[src/rtl/time_msg_tx_pkg.sv]
// Shared definitions for the time message transmitter.
// Optional macro TIME_MSG_CRLF_EN adds a CR byte ahead of the line terminator.
package time_msg_tx_pkg;

  typedef enum logic [1:0] {
    StIdle,
    StSend,
    StDone
  } stateT;

  localparam int unsigned MsgLenCrlf = 10;
  localparam int unsigned MsgLenLf   = 9;

`ifdef TIME_MSG_CRLF_EN
  localparam int unsigned MsgLen = MsgLenCrlf;
`else
  localparam int unsigned MsgLen = MsgLenLf;
`endif

  localparam logic [3:0] LastIdx = 4'(MsgLen - 1);

  localparam logic [7:0] AsciiZero  = 8'h30;
  localparam logic [7:0] AsciiColon = 8'h3A;
  localparam logic [7:0] AsciiCr    = 8'h0D;
  localparam logic [7:0] AsciiLf    = 8'h0A;

  // Invalid BCD collapses to '0' so the output is always a digit character.
  function automatic logic [7:0] encDigit(input logic [3:0] d);
    return (d <= 4'd9) ? (AsciiZero + {4'h0, d}) : AsciiZero;
  endfunction

endpackage

[src/rtl/time_msg_tx_enc.sv]
// Encoder: one BCD digit to its ASCII character.
module time_msg_tx_enc
  import time_msg_tx_pkg::*;
(
  input  logic [3:0] iDigit,
  output logic [7:0] oAscii
);

  // Pure combinational lookup.
  always_comb begin
    oAscii = encDigit(iDigit);
  end

endmodule

[src/rtl/time_msg_tx.sv]
// Time message transmitter: snapshots HH:MM:SS on start and pushes the ASCII
// line into the UART TX FIFO one byte per non-full cycle.
// Optional macro TIME_MSG_CRLF_EN emits CR before the line terminator.
module time_msg_tx
  import time_msg_tx_pkg::*;
#(
  parameter logic [7:0] SEP_CHAR = AsciiColon,
  parameter logic [7:0] EOL_CHAR = AsciiLf
) (
  input  logic       iClk,
  input  logic       iRst_n,
  input  logic       iStart,
  input  logic [3:0] iHour10,
  input  logic [3:0] iHour1,
  input  logic [3:0] iMin10,
  input  logic [3:0] iMin1,
  input  logic [3:0] iSec10,
  input  logic [3:0] iSec1,
  input  logic       iFifoFull,
  output logic [7:0] oPushData,
  output logic       oPush,
  output logic       oBusy,
  output logic       oDone
);

  stateT            stateQ, stateD;
  logic [3:0]       idxQ, idxD;
  logic [5:0][3:0]  snapQ, snapD;
  logic [5:0][7:0]  encAscii;
  logic [7:0]       msgByte;

  // Six encoders, slot 0 = hour tens through slot 5 = second units.
  for (genvar g = 0; g < 6; g++) begin : gEnc
    time_msg_tx_enc uEnc (
      .iDigit (snapQ[g]),
      .oAscii (encAscii[g])
    );
  end

  // State, index and snapshot registers.
  always_ff @(posedge iClk or negedge iRst_n) begin
    if (!iRst_n) begin
      stateQ <= StIdle;
      idxQ   <= 4'd0;
      snapQ  <= '0;
    end else begin
      stateQ <= stateD;
      idxQ   <= idxD;
      snapQ  <= snapD;
    end
  end

  // Byte selection by message index.
  always_comb begin
    msgByte = 8'h00;
    case (idxQ)
      4'd0: msgByte = encAscii[0];
      4'd1: msgByte = encAscii[1];
      4'd2: msgByte = SEP_CHAR;
      4'd3: msgByte = encAscii[2];
      4'd4: msgByte = encAscii[3];
      4'd5: msgByte = SEP_CHAR;
      4'd6: msgByte = encAscii[4];
      4'd7: msgByte = encAscii[5];
`ifdef TIME_MSG_CRLF_EN
      4'd8: msgByte = AsciiCr;
      4'd9: msgByte = EOL_CHAR;
`else
      4'd8: msgByte = EOL_CHAR;
`endif
      default: msgByte = 8'h00;
    endcase
  end

  // Next-state logic and outputs.
  always_comb begin
    stateD    = stateQ;
    idxD      = idxQ;
    snapD     = snapQ;
    oPush     = 1'b0;
    oPushData = 8'h00;
    oBusy     = 1'b0;
    oDone     = 1'b0;
    case (stateQ)
      StIdle: begin
        if (iStart) begin
          snapD  = {iSec1, iSec10, iMin1, iMin10, iHour1, iHour10};
          idxD   = 4'd0;
          stateD = StSend;
        end
      end
      StSend: begin
        oBusy     = 1'b1;
        oPush     = ~iFifoFull;
        oPushData = msgByte;
        // A full FIFO holds index and data so nothing is dropped or repeated.
        if (!iFifoFull) begin
          if (idxQ == LastIdx) begin
            idxD   = 4'd0;
            stateD = StDone;
          end else begin
            idxD = idxQ + 4'd1;
          end
        end
      end
      StDone: begin
        oBusy  = 1'b1;
        oDone  = 1'b1;
        stateD = StIdle;
      end
      default: stateD = StIdle;
    endcase
  end

endmodule

[config.mk]
export PLATFORM = ihp-sg13g2
export DESIGN_NAME = time_msg_tx
export DESIGN_NICKNAME = d
export VERILOG_FILES = /design/src/rtl/time_msg_tx_pkg.sv /design/src/rtl/time_msg_tx_enc.sv /design/src/rtl/time_msg_tx.sv
export SDC_FILE = /design/constraint.sdc
export NUM_CORES = 1
export LEC_CHECK = 0
export BUFFER_PORTS_ARGS = -buffer_cell sg13g2_buf_2
export CORE_MARGIN = 20
export CORE_UTILIZATION = 40
export DETAILED_ROUTE_END_ITERATION = 10
export SLEW_MARGIN = 20
export SYNTH_ARGS = -nofsm -noshare
export SYNTH_HDL_FRONTEND = slang
export SYNTH_SLANG_ARGS = --single-unit
[constraint.sdc]
create_clock -name iClk -period 1.8 [get_ports iClk]
set_clock_uncertainty 0.05 [all_clocks]
set_input_delay 0.09 -clock iClk [delete_from_list [all_inputs] [get_ports iClk]]
set_output_delay 0.09 -clock iClk [all_outputs]
set_load 0.02 [all_outputs]
==> flow_metrics.env, run 1 <==
export IMPL_max_slew_margin_pct=90.31
export IMPL_setup_worst_path_start_class="flip-flop"
export IMPL_fin_util_pct=52.29
export IMPL_post_route_period_util_pct=83.73
export IMPL_wl_metal3_um=2671
export IMPL_final_common_cell="buf_2"
export IMPL_dieArea_sq_um=16000
export IMPL_worstPathRequired_ns=1.66
export IMPL_cts_hold_buf=4
export IMPL_post_cts_resized=0
export IMPL_antenna_cells=0
export IMPL_reg2reg_slack_ns=0.67
export IMPL_cts_buffers=9
export IMPL_root_buffer="buf_4"
export IMPL_drv_fanout=0
export IMPL_start_util_pct=41.90
export IMPL_yosys_warnings=1
export IMPL_die_height_um=126.5
export IMPL_htreeDepth=3
export IMPL_fp_dieW_um=126.5
export IMPL_first_pass_iters=4
export IMPL_routed_wl_um=6088
export IMPL_drive_above_1_share_pct=20.25
export IMPL_status="completed"
export IMPL_hold_viol=0
export IMPL_route_metal4_wl_um=236
export IMPL_grt_pass1_vias=1453
export IMPL_fin_crit_ns=1.507
export IMPL_place_ws_ns=0.5741
export IMPL_final_cell_mix="buf_2 (37), dfrbpq_1 (30), mux2_1 (22)"
export IMPL_place_area_sq_um=3268
export IMPL_clkSinkCount=30
export IMPL_via_per_inst=5.975
export IMPL_finalMaxSlewViolations=0
export IMPL_insertion_delay_ns=0.22
export IMPL_overflow=0
export IMPL_syn_inst=169
export IMPL_rsz0062_at_grt="no"
export IMPL_wl_per_cell_um=25.16
export IMPL_avgSynthCellArea_sq_um=17.71
export IMPL_p_per_area_nw_per_um2=771.6
export IMPL_ios=39
export IMPL_leakage_nw=238.3
export IMPL_arrival_ns=1.37
export IMPL_num_vias=1446
export IMPL_area_delta_synth_final_pct=24.79
export IMPL_grt_max_degree=9
export IMPL_yosysUniqueCellTypes=27
export IMPL_fmaxAchievable_ghz=0.6635
export IMPL_finalSetupViolCount=0
export IMPL_seq_area_frac_synth_pct=49.09
export IMPL_tightest_slew_ns=0.2430
export IMPL_nWellTaps=0
export IMPL_worstHoldPathType="in -> reg"
export IMPL_drc=0
export IMPL_fp_row_count=22
export IMPL_worstSetupPathType="reg -> out"
export IMPL_hpwl_um=4512
export IMPL_ir_worst_vdd_mv=7.061
export IMPL_yosys_register_bits=30
export IMPL_metal2_length_um=3180
export IMPL_end_kind="output port"
export IMPL_track_usage_pct=5.458
export IMPL_clockBufferDepth=2
export IMPL_cts_setup_buffers=0
export IMPL_clkTransAtPathRegs_ns=0.04
export IMPL_antenna_found_initial=0
export IMPL_final_cell_area_sq_um=3736
export IMPL_cap_violations=0
export IMPL_grt_pass1_wl_um=9352
export IMPL_synth_area_sq_um=2994
export IMPL_ant_nets=0
export IMPL_nets=270
export IMPL_drtIter0Drc=95
export IMPL_core_area_sq_um=7145
export IMPL_setup_slack_ns=0.2929
export IMPL_place_gp_congestion=0.5029
export IMPL_power_mw=2.882
export IMPL_setup_tns_ns=0
export IMPL_worst_path_max_fanout=8
export IMPL_cts_tree="done"
export IMPL_portBuffers=36
logic make-up (layout without fill, tap and decap cells):
| family | count (synthesis) | count (layout) | synth area share (%) |
|---|---|---|---|
| AO/OA/AOI/OAI | 33 | 33 | 10.91 |
| AND/OR/NAND/NOR | 66 | 66 | 19.39 |
| multiplexers | 22 | 22 | 13.33 |
| buffers and inverters | 17 | 89 | 7.030 |
| flip-flops | 30 | 30 | 49.09 |
| other | 1 | 2 | 0.2424 |
cells in the mapped netlist:
| master | n | share of area [%] |
|---|---|---|
| a21o_1 | 2 | 0.85 |
| a21oi_1 | 10 | 3.0 |
| a221oi_1 | 3 | 1.5 |
| a22oi_1 | 2 | 0.72 |
| and2_1 | 2 | 0.61 |
| and4_1 | 1 | 0.48 |
| buf_1 | 3 | 0.73 |
| buf_2 | 1 | 0.30 |
| buf_4 | 2 | 0.97 |
| buf_8 | 5 | 3.9 |
| dfrbpq_1 | 30 | 49 |
| inv_1 | 6 | 1.1 |
| mux2_1 | 22 | 13 |
| nand2_1 | 19 | 4.6 |
| nand2b_1 | 3 | 0.91 |
| nand2b_2 | 1 | 0.48 |
| nand3_1 | 11 | 3.3 |
| nand3b_1 | 1 | 0.42 |
| nand4_1 | 5 | 1.8 |
| nor2_1 | 9 | 2.2 |
| nor2_2 | 2 | 0.73 |
| nor2b_1 | 3 | 0.91 |
| nor3_1 | 5 | 1.5 |
| nor4_1 | 3 | 1.1 |
| o21ai_1 | 16 | 4.8 |
| or2_1 | 1 | 0.30 |
| tielo | 1 | 0.24 |
through the flow:
step,hold slack (ns),std cells
floorplan,0.09872,170
global placement,0.2062,211
detailed placement,0.2011,211
CTS,0.0001885,226
global route,-0.001902,242
finish,0.01060,242
cell type report:
| cell class | instances | area (sq um) |
|---|---|---|
| Fill cell | 396 | 3409 |
| Multi-Input combinational cell | 121 | 1306 |
| Clock inverter | 2 | 10.89 |
| Clock buffer | 9 | 130.6 |
| Sequential cell | 30 | 1470 |
| Timing Repair Buffer | 72 | 771.1 |
| Inverter | 6 | 32.66 |
| Tie cell | 2 | 14.52 |
sequential cells by signal, summed over array words and instances (netlist names):
register	cells
idxQ	4
stateQ	2
snapQ	24
report_power, final:
part           switching, mW  internal (mW)
logic                  0.524          0.475
registers              0.199           1.34
clock network          0.156          0.186
layer usage:
layer,track usage [%],part of all wire [%]
Metal3,8.756,44
Metal4,0.1196,3.9
Metal2,13.58,52
Metal5,0,0
final timing paths:
path                             from            to  cells after the start
max                           idxQ[0]  oPushData[1]                      6
min                        iHour10[2]      snapQ[2]                      2
max reg2reg                 stateQ[0]     snapQ[16]                      4
min reg2reg                  snapQ[4]      snapQ[4]                      1
max in group asynchronous      iRst_n     snapQ[10]                      2
min in group asynchronous      iRst_n     snapQ[19]                      1
worst max-delay path, stage by stage, from the launching register on:
cell	delay [ns]
dfrbpq_1	0.22
buf_1	0.18
nand2b_1	0.14
nor4_1	0.22
a221oi_1	0.17
a21oi_1	0.09
buf_2	0.12
Power figures use the tool's default switching activity.
==> inputs of run 2 (changes only) <==
==> constraint.sdc (replaced) <==
create_clock -name iClk -period 1.2 [get_ports iClk]
set_clock_uncertainty 0.05 [all_clocks]
set_input_delay 0.06 -clock iClk [delete_from_list [all_inputs] [get_ports iClk]]
set_output_delay 0.06 -clock iClk [all_outputs]
set_load 0.02 [all_outputs]
==> flow_metrics.env, run 2 (synthesis results as in run 1) <==
export IMPL_status="complete, but fails checks"
export IMPL_violations="setup timing"
export IMPL_max_slew_margin_pct=88.22
export IMPL_finalSetupViolCount=2
export IMPL_insertion_delay_ns=0.22
export IMPL_worstHoldPathType="in -> async"
export IMPL_drc=0
export IMPL_ios=39
export IMPL_clkSinkCount=30
export IMPL_root_buffer="buf_4"
export IMPL_track_usage_pct=5.574
export IMPL_grt_max_degree=9
export IMPL_r2r_cells=5
export IMPL_core_area_sq_um=7145
export IMPL_num_vias=1480
export IMPL_antenna_cells=0
export IMPL_hold_ws_ns=0.04083
export IMPL_grt_pass1_wl_um=9684
export IMPL_finalMaxSlewViolations=0
export IMPL_wl_per_cell_um=24.98
export IMPL_nets=284
export IMPL_ant_nets=0
export IMPL_routed_wl_um=6395
export IMPL_fin_crit_ns=1.211
export IMPL_worstSetupPathType="reg -> out"
export IMPL_instances_no_fill=256
export IMPL_regMostFlops="snapQ"
export IMPL_leakage_nw=224.7
export IMPL_hpwl_um=4605
export IMPL_start_util_pct=41.90
export IMPL_end_kind="output port"
export IMPL_final_cell_mix="buf_2 (37), dlygate4sd3_1 (26), dfrbpq_1 (26)"
export IMPL_reg2reg_from="stateQ[0]"
export IMPL_dieArea_sq_um=16000
export IMPL_place_gp_congestion=0.5141
export IMPL_antenna_found_initial=0
export IMPL_fmaxAchievable_ghz=0.8260
export IMPL_final_common_cell="buf_2"
export IMPL_area_delta_synth_final_pct=35.64
export IMPL_die_height_um=126.5
export IMPL_portBuffers=36
export IMPL_drtIter0Drc=105
export IMPL_hold_viol=0
export IMPL_drive_above_1_share_pct=27.34
export IMPL_largest_register_ffs=24
export IMPL_tightest_slew_ns=0.2955
export IMPL_top_regs="snapQ x24, idxQ x4, stateQ x2"
export IMPL_ir_worst_vdd_mv=6.963
export IMPL_cts_buffers=9
export IMPL_fill_cells=382
export IMPL_dp_cells=211
export IMPL_overflow=0
export IMPL_arrival_ns=1.10
export IMPL_clkTransAtPathRegs_ns=0.04
export IMPL_worstPathRequired_ns=1.09
export IMPL_drv_fanout=0
export IMPL_post_route_period_util_pct=100.9
export IMPL_grt_pass1_vias=1550
export IMPL_final_cell_area_sq_um=4061
export IMPL_htreeDepth=3
export IMPL_setup_worst_path_start_class="flip-flop"
export IMPL_rsz0062_at_grt="yes"
export IMPL_worst_path_max_fanout=7
export IMPL_startpoint="idxQ[0]"
export IMPL_cap_violations=0
export IMPL_cts_tree="done"
export IMPL_place_ws_ns=0.1238
export IMPL_p_per_area_nw_per_um2=1146
export IMPL_via_per_inst=5.781
export IMPL_clockBufferDepth=2
export IMPL_fp_dieW_um=126.5
export IMPL_place_area_sq_um=3317
export IMPL_setup_tns_ns=-0.01080
export IMPL_nWellTaps=0
export IMPL_fp_row_count=22
export IMPL_setup_slack_ns=-0.01070
export IMPL_first_pass_iters=4
[run 2: layout make-up]
class	count	area, sq um	area share, %
inverter	6	32.66	0.8043
sequential	30	1477	36.37
timing repair buffer	86	1032	25.42
multi-input combinational	121	1363	33.56
tie	2	14.52	0.3575
clock buffer	9	130.6	3.217
clock inverter	2	10.89	0.2681
[run 2: final timing paths]
path	end	slack, ns
min in group iClk	snapQ[16]	0.27
max reg2reg	idxQ[2]	0.08
max	oPushData[1]	-0.01
max in group asynchronous	snapQ[14]	0.76
min reg2reg	snapQ[16]	0.27
min	snapQ[1]	0.04
[run 2: repair_timing]
item,4_1_cts,5_1_grt
setup endpoints to repair,4,4
hold endpoints to repair,26,0
gates resized for setup,16,7
setup buffers,4,4
pin swaps,1,7
hold buffers,26,0
cloned,0,0
[run 2: report_power, final]
group	switching [mW]	internal, mW	total [mW]
Sequential	0.343	2.03	2.37
Clock	0.229	0.278	0.507
Combinational	0.853	0.924	1.78
Total	1.43	3.23	4.65
[run 2: routing by layer]
metal / wire [um] / vias up / GRT usage [%]
Metal4: 173 / 0 / 0
Metal1: - / 791 / -
Metal3: 2776 / 31 / 8.711
Metal2: 3445 / 658 / 14.29
Metal5: 0 / - / 0
[run 2: stage by stage]
stage | power (mW) | util, %
after CTS | 4.542 | 55.82
after global placement | 3.836 | 46.42
after global routing | 4.893 | 56.83
after detailed placement | 3.846 | 46.42
after floorplan | 3.392 | -
final | 4.655 | 56.83
[run 2: worst max-delay path: stages, from the launching register on]
cell and delay [ns]:
dfrbpq_2 0.23, and2_2 0.12, buf_2 0.08, a221oi_1 0.15, a221oi_1 0.08, a21oi_1 0.10, buf_2 0.12
==> inputs of run 3 (changes only) <==
--- a/config.mk
+++ b/config.mk
@@ -8,7 +8,9 @@
 export BUFFER_PORTS_ARGS = -buffer_cell sg13g2_buf_2
 export CORE_MARGIN = 20
 export CORE_UTILIZATION = 40
+export CTS_CLUSTER_DIAMETER = 200
 export DETAILED_ROUTE_END_ITERATION = 10
+export SKIP_CTS_REPAIR_TIMING = 1
 export SLEW_MARGIN = 20
 export SYNTH_ARGS = -nofsm -noshare
 export SYNTH_HDL_FRONTEND = slang
==> flow_metrics.env, run 3 (synthesis results as in run 1) <==
export IMPL_status="complete, but fails checks"
export IMPL_violations="setup timing"
export IMPL_final_common_cell="buf_2"
export IMPL_finalSetupViolCount=1
export IMPL_hold_viol=0
export IMPL_drive_above_1_share_pct=27.73
export IMPL_overflow=0
export IMPL_clkTransAtPathRegs_ns=0.04
export IMPL_leakage_nw=224.2
export IMPL_portBuffers=36
export IMPL_max_slew_margin_pct=88.18
export IMPL_multi_input_area_sq_um=1364
export IMPL_metal2_length_um=3245
export IMPL_dieArea_sq_um=16000
export IMPL_htreeDepth=3
export IMPL_place_ws_ns=0.1238
export IMPL_nets=284
export IMPL_route_metal4_wl_um=259
export IMPL_p_per_area_nw_per_um2=1136
export IMPL_grt_pass1_vias=1459
export IMPL_ios=39
export IMPL_largest_register_ffs=24
export IMPL_fin_crit_ns=1.212
export IMPL_switchingPower_mw=1.403
export IMPL_fp_row_count=22
export IMPL_worstPathRequired_ns=1.09
export IMPL_root_buffer="buf_4"
export IMPL_track_usage_pct=5.291
export IMPL_grt_max_degree=9
export IMPL_slowest_stage="dfrbpq_2"
export IMPL_area_delta_synth_final_pct=35.27
export IMPL_drtIter0Drc=97
export IMPL_regArea_sq_um=1477
export IMPL_setup_worst_path_start_class="flip-flop"
export IMPL_via_per_inst=5.773
export IMPL_grt_pass1_wl_um=9180
export IMPL_hpwl_um=4605
export IMPL_antenna_found_initial=0
export IMPL_worst_path_max_fanout=8
export IMPL_seq_power_share_pct=51.5
export IMPL_nWellTaps=0
export IMPL_antenna_cells=0
export IMPL_power_internal_mw=3.196
export IMPL_core_area_sq_um=7145
export IMPL_cap_violations=0
export IMPL_path_buf_inv=2
export IMPL_clockBufferDepth=2
export IMPL_cts_tree="done"
export IMPL_top_regs="snapQ x24, idxQ x4, stateQ x2"
export IMPL_clkSinkCount=30
export IMPL_wl_per_cell_um=24.64
export IMPL_rsz0062_at_grt="yes"
export IMPL_crit_family="compound AO/OA/AOI/OAI gates"
export IMPL_instances_no_fill=256
export IMPL_setup_slack_ns=-0.01162
export IMPL_first_pass_iters=4
export IMPL_routed_wl_um=6309
export IMPL_worstSetupPathType="reg -> out"
export IMPL_start_util_pct=41.90
export IMPL_place_gp_congestion=0.5141
export IMPL_ir_worst_vdd_mv=7.704
export IMPL_fill_cells=387
export IMPL_insertion_delay_ns=0.22
export IMPL_post_route_period_util_pct=101.0
export IMPL_fp_dieW_um=126.5
export IMPL_tightest_slew_ns=0.2963
export IMPL_path_cells="and2_2 -> buf_2 -> a221oi_1 -> a221oi_1 -> a21oi_1 -> buf_2"
export IMPL_finalMaxSlewViolations=0
export IMPL_arrival_ns=1.10
export IMPL_wl_metal3_um=2803
export IMPL_slowest_delay_ns=0.24
export IMPL_setup_tns_ns=-0.01162
export IMPL_cts_buffers=9
export IMPL_die_height_um=126.5
export IMPL_end_kind="output port"
export IMPL_final_cell_mix="buf_2 (39), dlygate4sd3_1 (26), dfrbpq_1 (26)"
export IMPL_clockPowerShare_pct=11.1
export IMPL_drc=0
export IMPL_p_sw_share_pct=30.51
export IMPL_combPwrFrac_pct=37.4
export IMPL_worstHoldPathType="in -> async"
export IMPL_dp_cells=211
export IMPL_regMostFlops="snapQ"
export IMPL_drv_fanout=0
export IMPL_fmaxAchievable_ghz=0.8253
export IMPL_ant_nets=0
export IMPL_num_vias=1478
run 3: per-layer routing:
layer | part of all wire [%] | vias up | GRT usage, %
Metal4 | 4.1 | 0 | 0
Metal5 | 0 | - | 0
Metal1 | - | 791 | -
Metal2 | 51 | 650 | 13.13
Metal3 | 44 | 37 | 8.599
run 3: stage by stage:
step	total power, mW	hold WS [ns]	utilization, %	cell area, sq um
2_1_floorplan	3.392	0.06872	-	3001
3_3_place_gp	3.836	0.1715	46.42	3317
3_5_place_dp	3.846	0.1727	46.42	3317
4_1_cts	4.365	-0.06061	48.40	3458
5_1_grt	4.847	0.02730	56.68	4050
6_report	4.600	0.03802	56.68	4050
run 3: final timing paths:
| kind | cells after the start | to | slack, ns | start |
|---|---|---|---|---|
| max reg2reg | 4 | snapQ[7] | 0.13 | stateQ[0] |
| max | 6 | oPushData[1] | -0.01 | idxQ[0] |
| min | 1 | snapQ[2] | 0.04 | iRst_n |
| min reg2reg | 1 | snapQ[16] | 0.27 | snapQ[16] |
| min in group iClk | 1 | snapQ[16] | 0.27 | snapQ[16] |
| max in group asynchronous | 2 | snapQ[8] | 0.77 | iRst_n |
run 3: power groups by stage:
| stage | logic, mW | registers (mW) | clock network, mW |
|---|---|---|---|
| 2_1_floorplan | 1.18 | 2.21 | 0 |
| 3_3_place_gp | 1.50 | 2.34 | 0 |
| 3_5_place_dp | 1.49 | 2.35 | 0 |
| 4_1_cts | 1.50 | 2.34 | 0.524 |
| 5_1_grt | 1.86 | 2.42 | 0.567 |
| 6_report | 1.72 | 2.37 | 0.509 |
run 3: layout make-up:
| class | count | share of cell area, % |
|---|---|---|
| tie cells | 2 | 0.3584 |
| flip-flops and latches | 30 | 36.47 |
| clock inverters | 2 | 0.2688 |
| inverters | 6 | 0.8065 |
| multi-input cells | 121 | 33.69 |
| repair buffers | 86 | 25.18 |
| clock buffers | 9 | 3.226 |
run 3: worst register-to-register path, delay by kind of cell (launching register included):
kind	cells	stage delay, ns
AND/OR/NAND/NOR	2	0.38
flip-flops	1	0.19
buffers and inverters	1	0.17
multiplexers	1	0.16
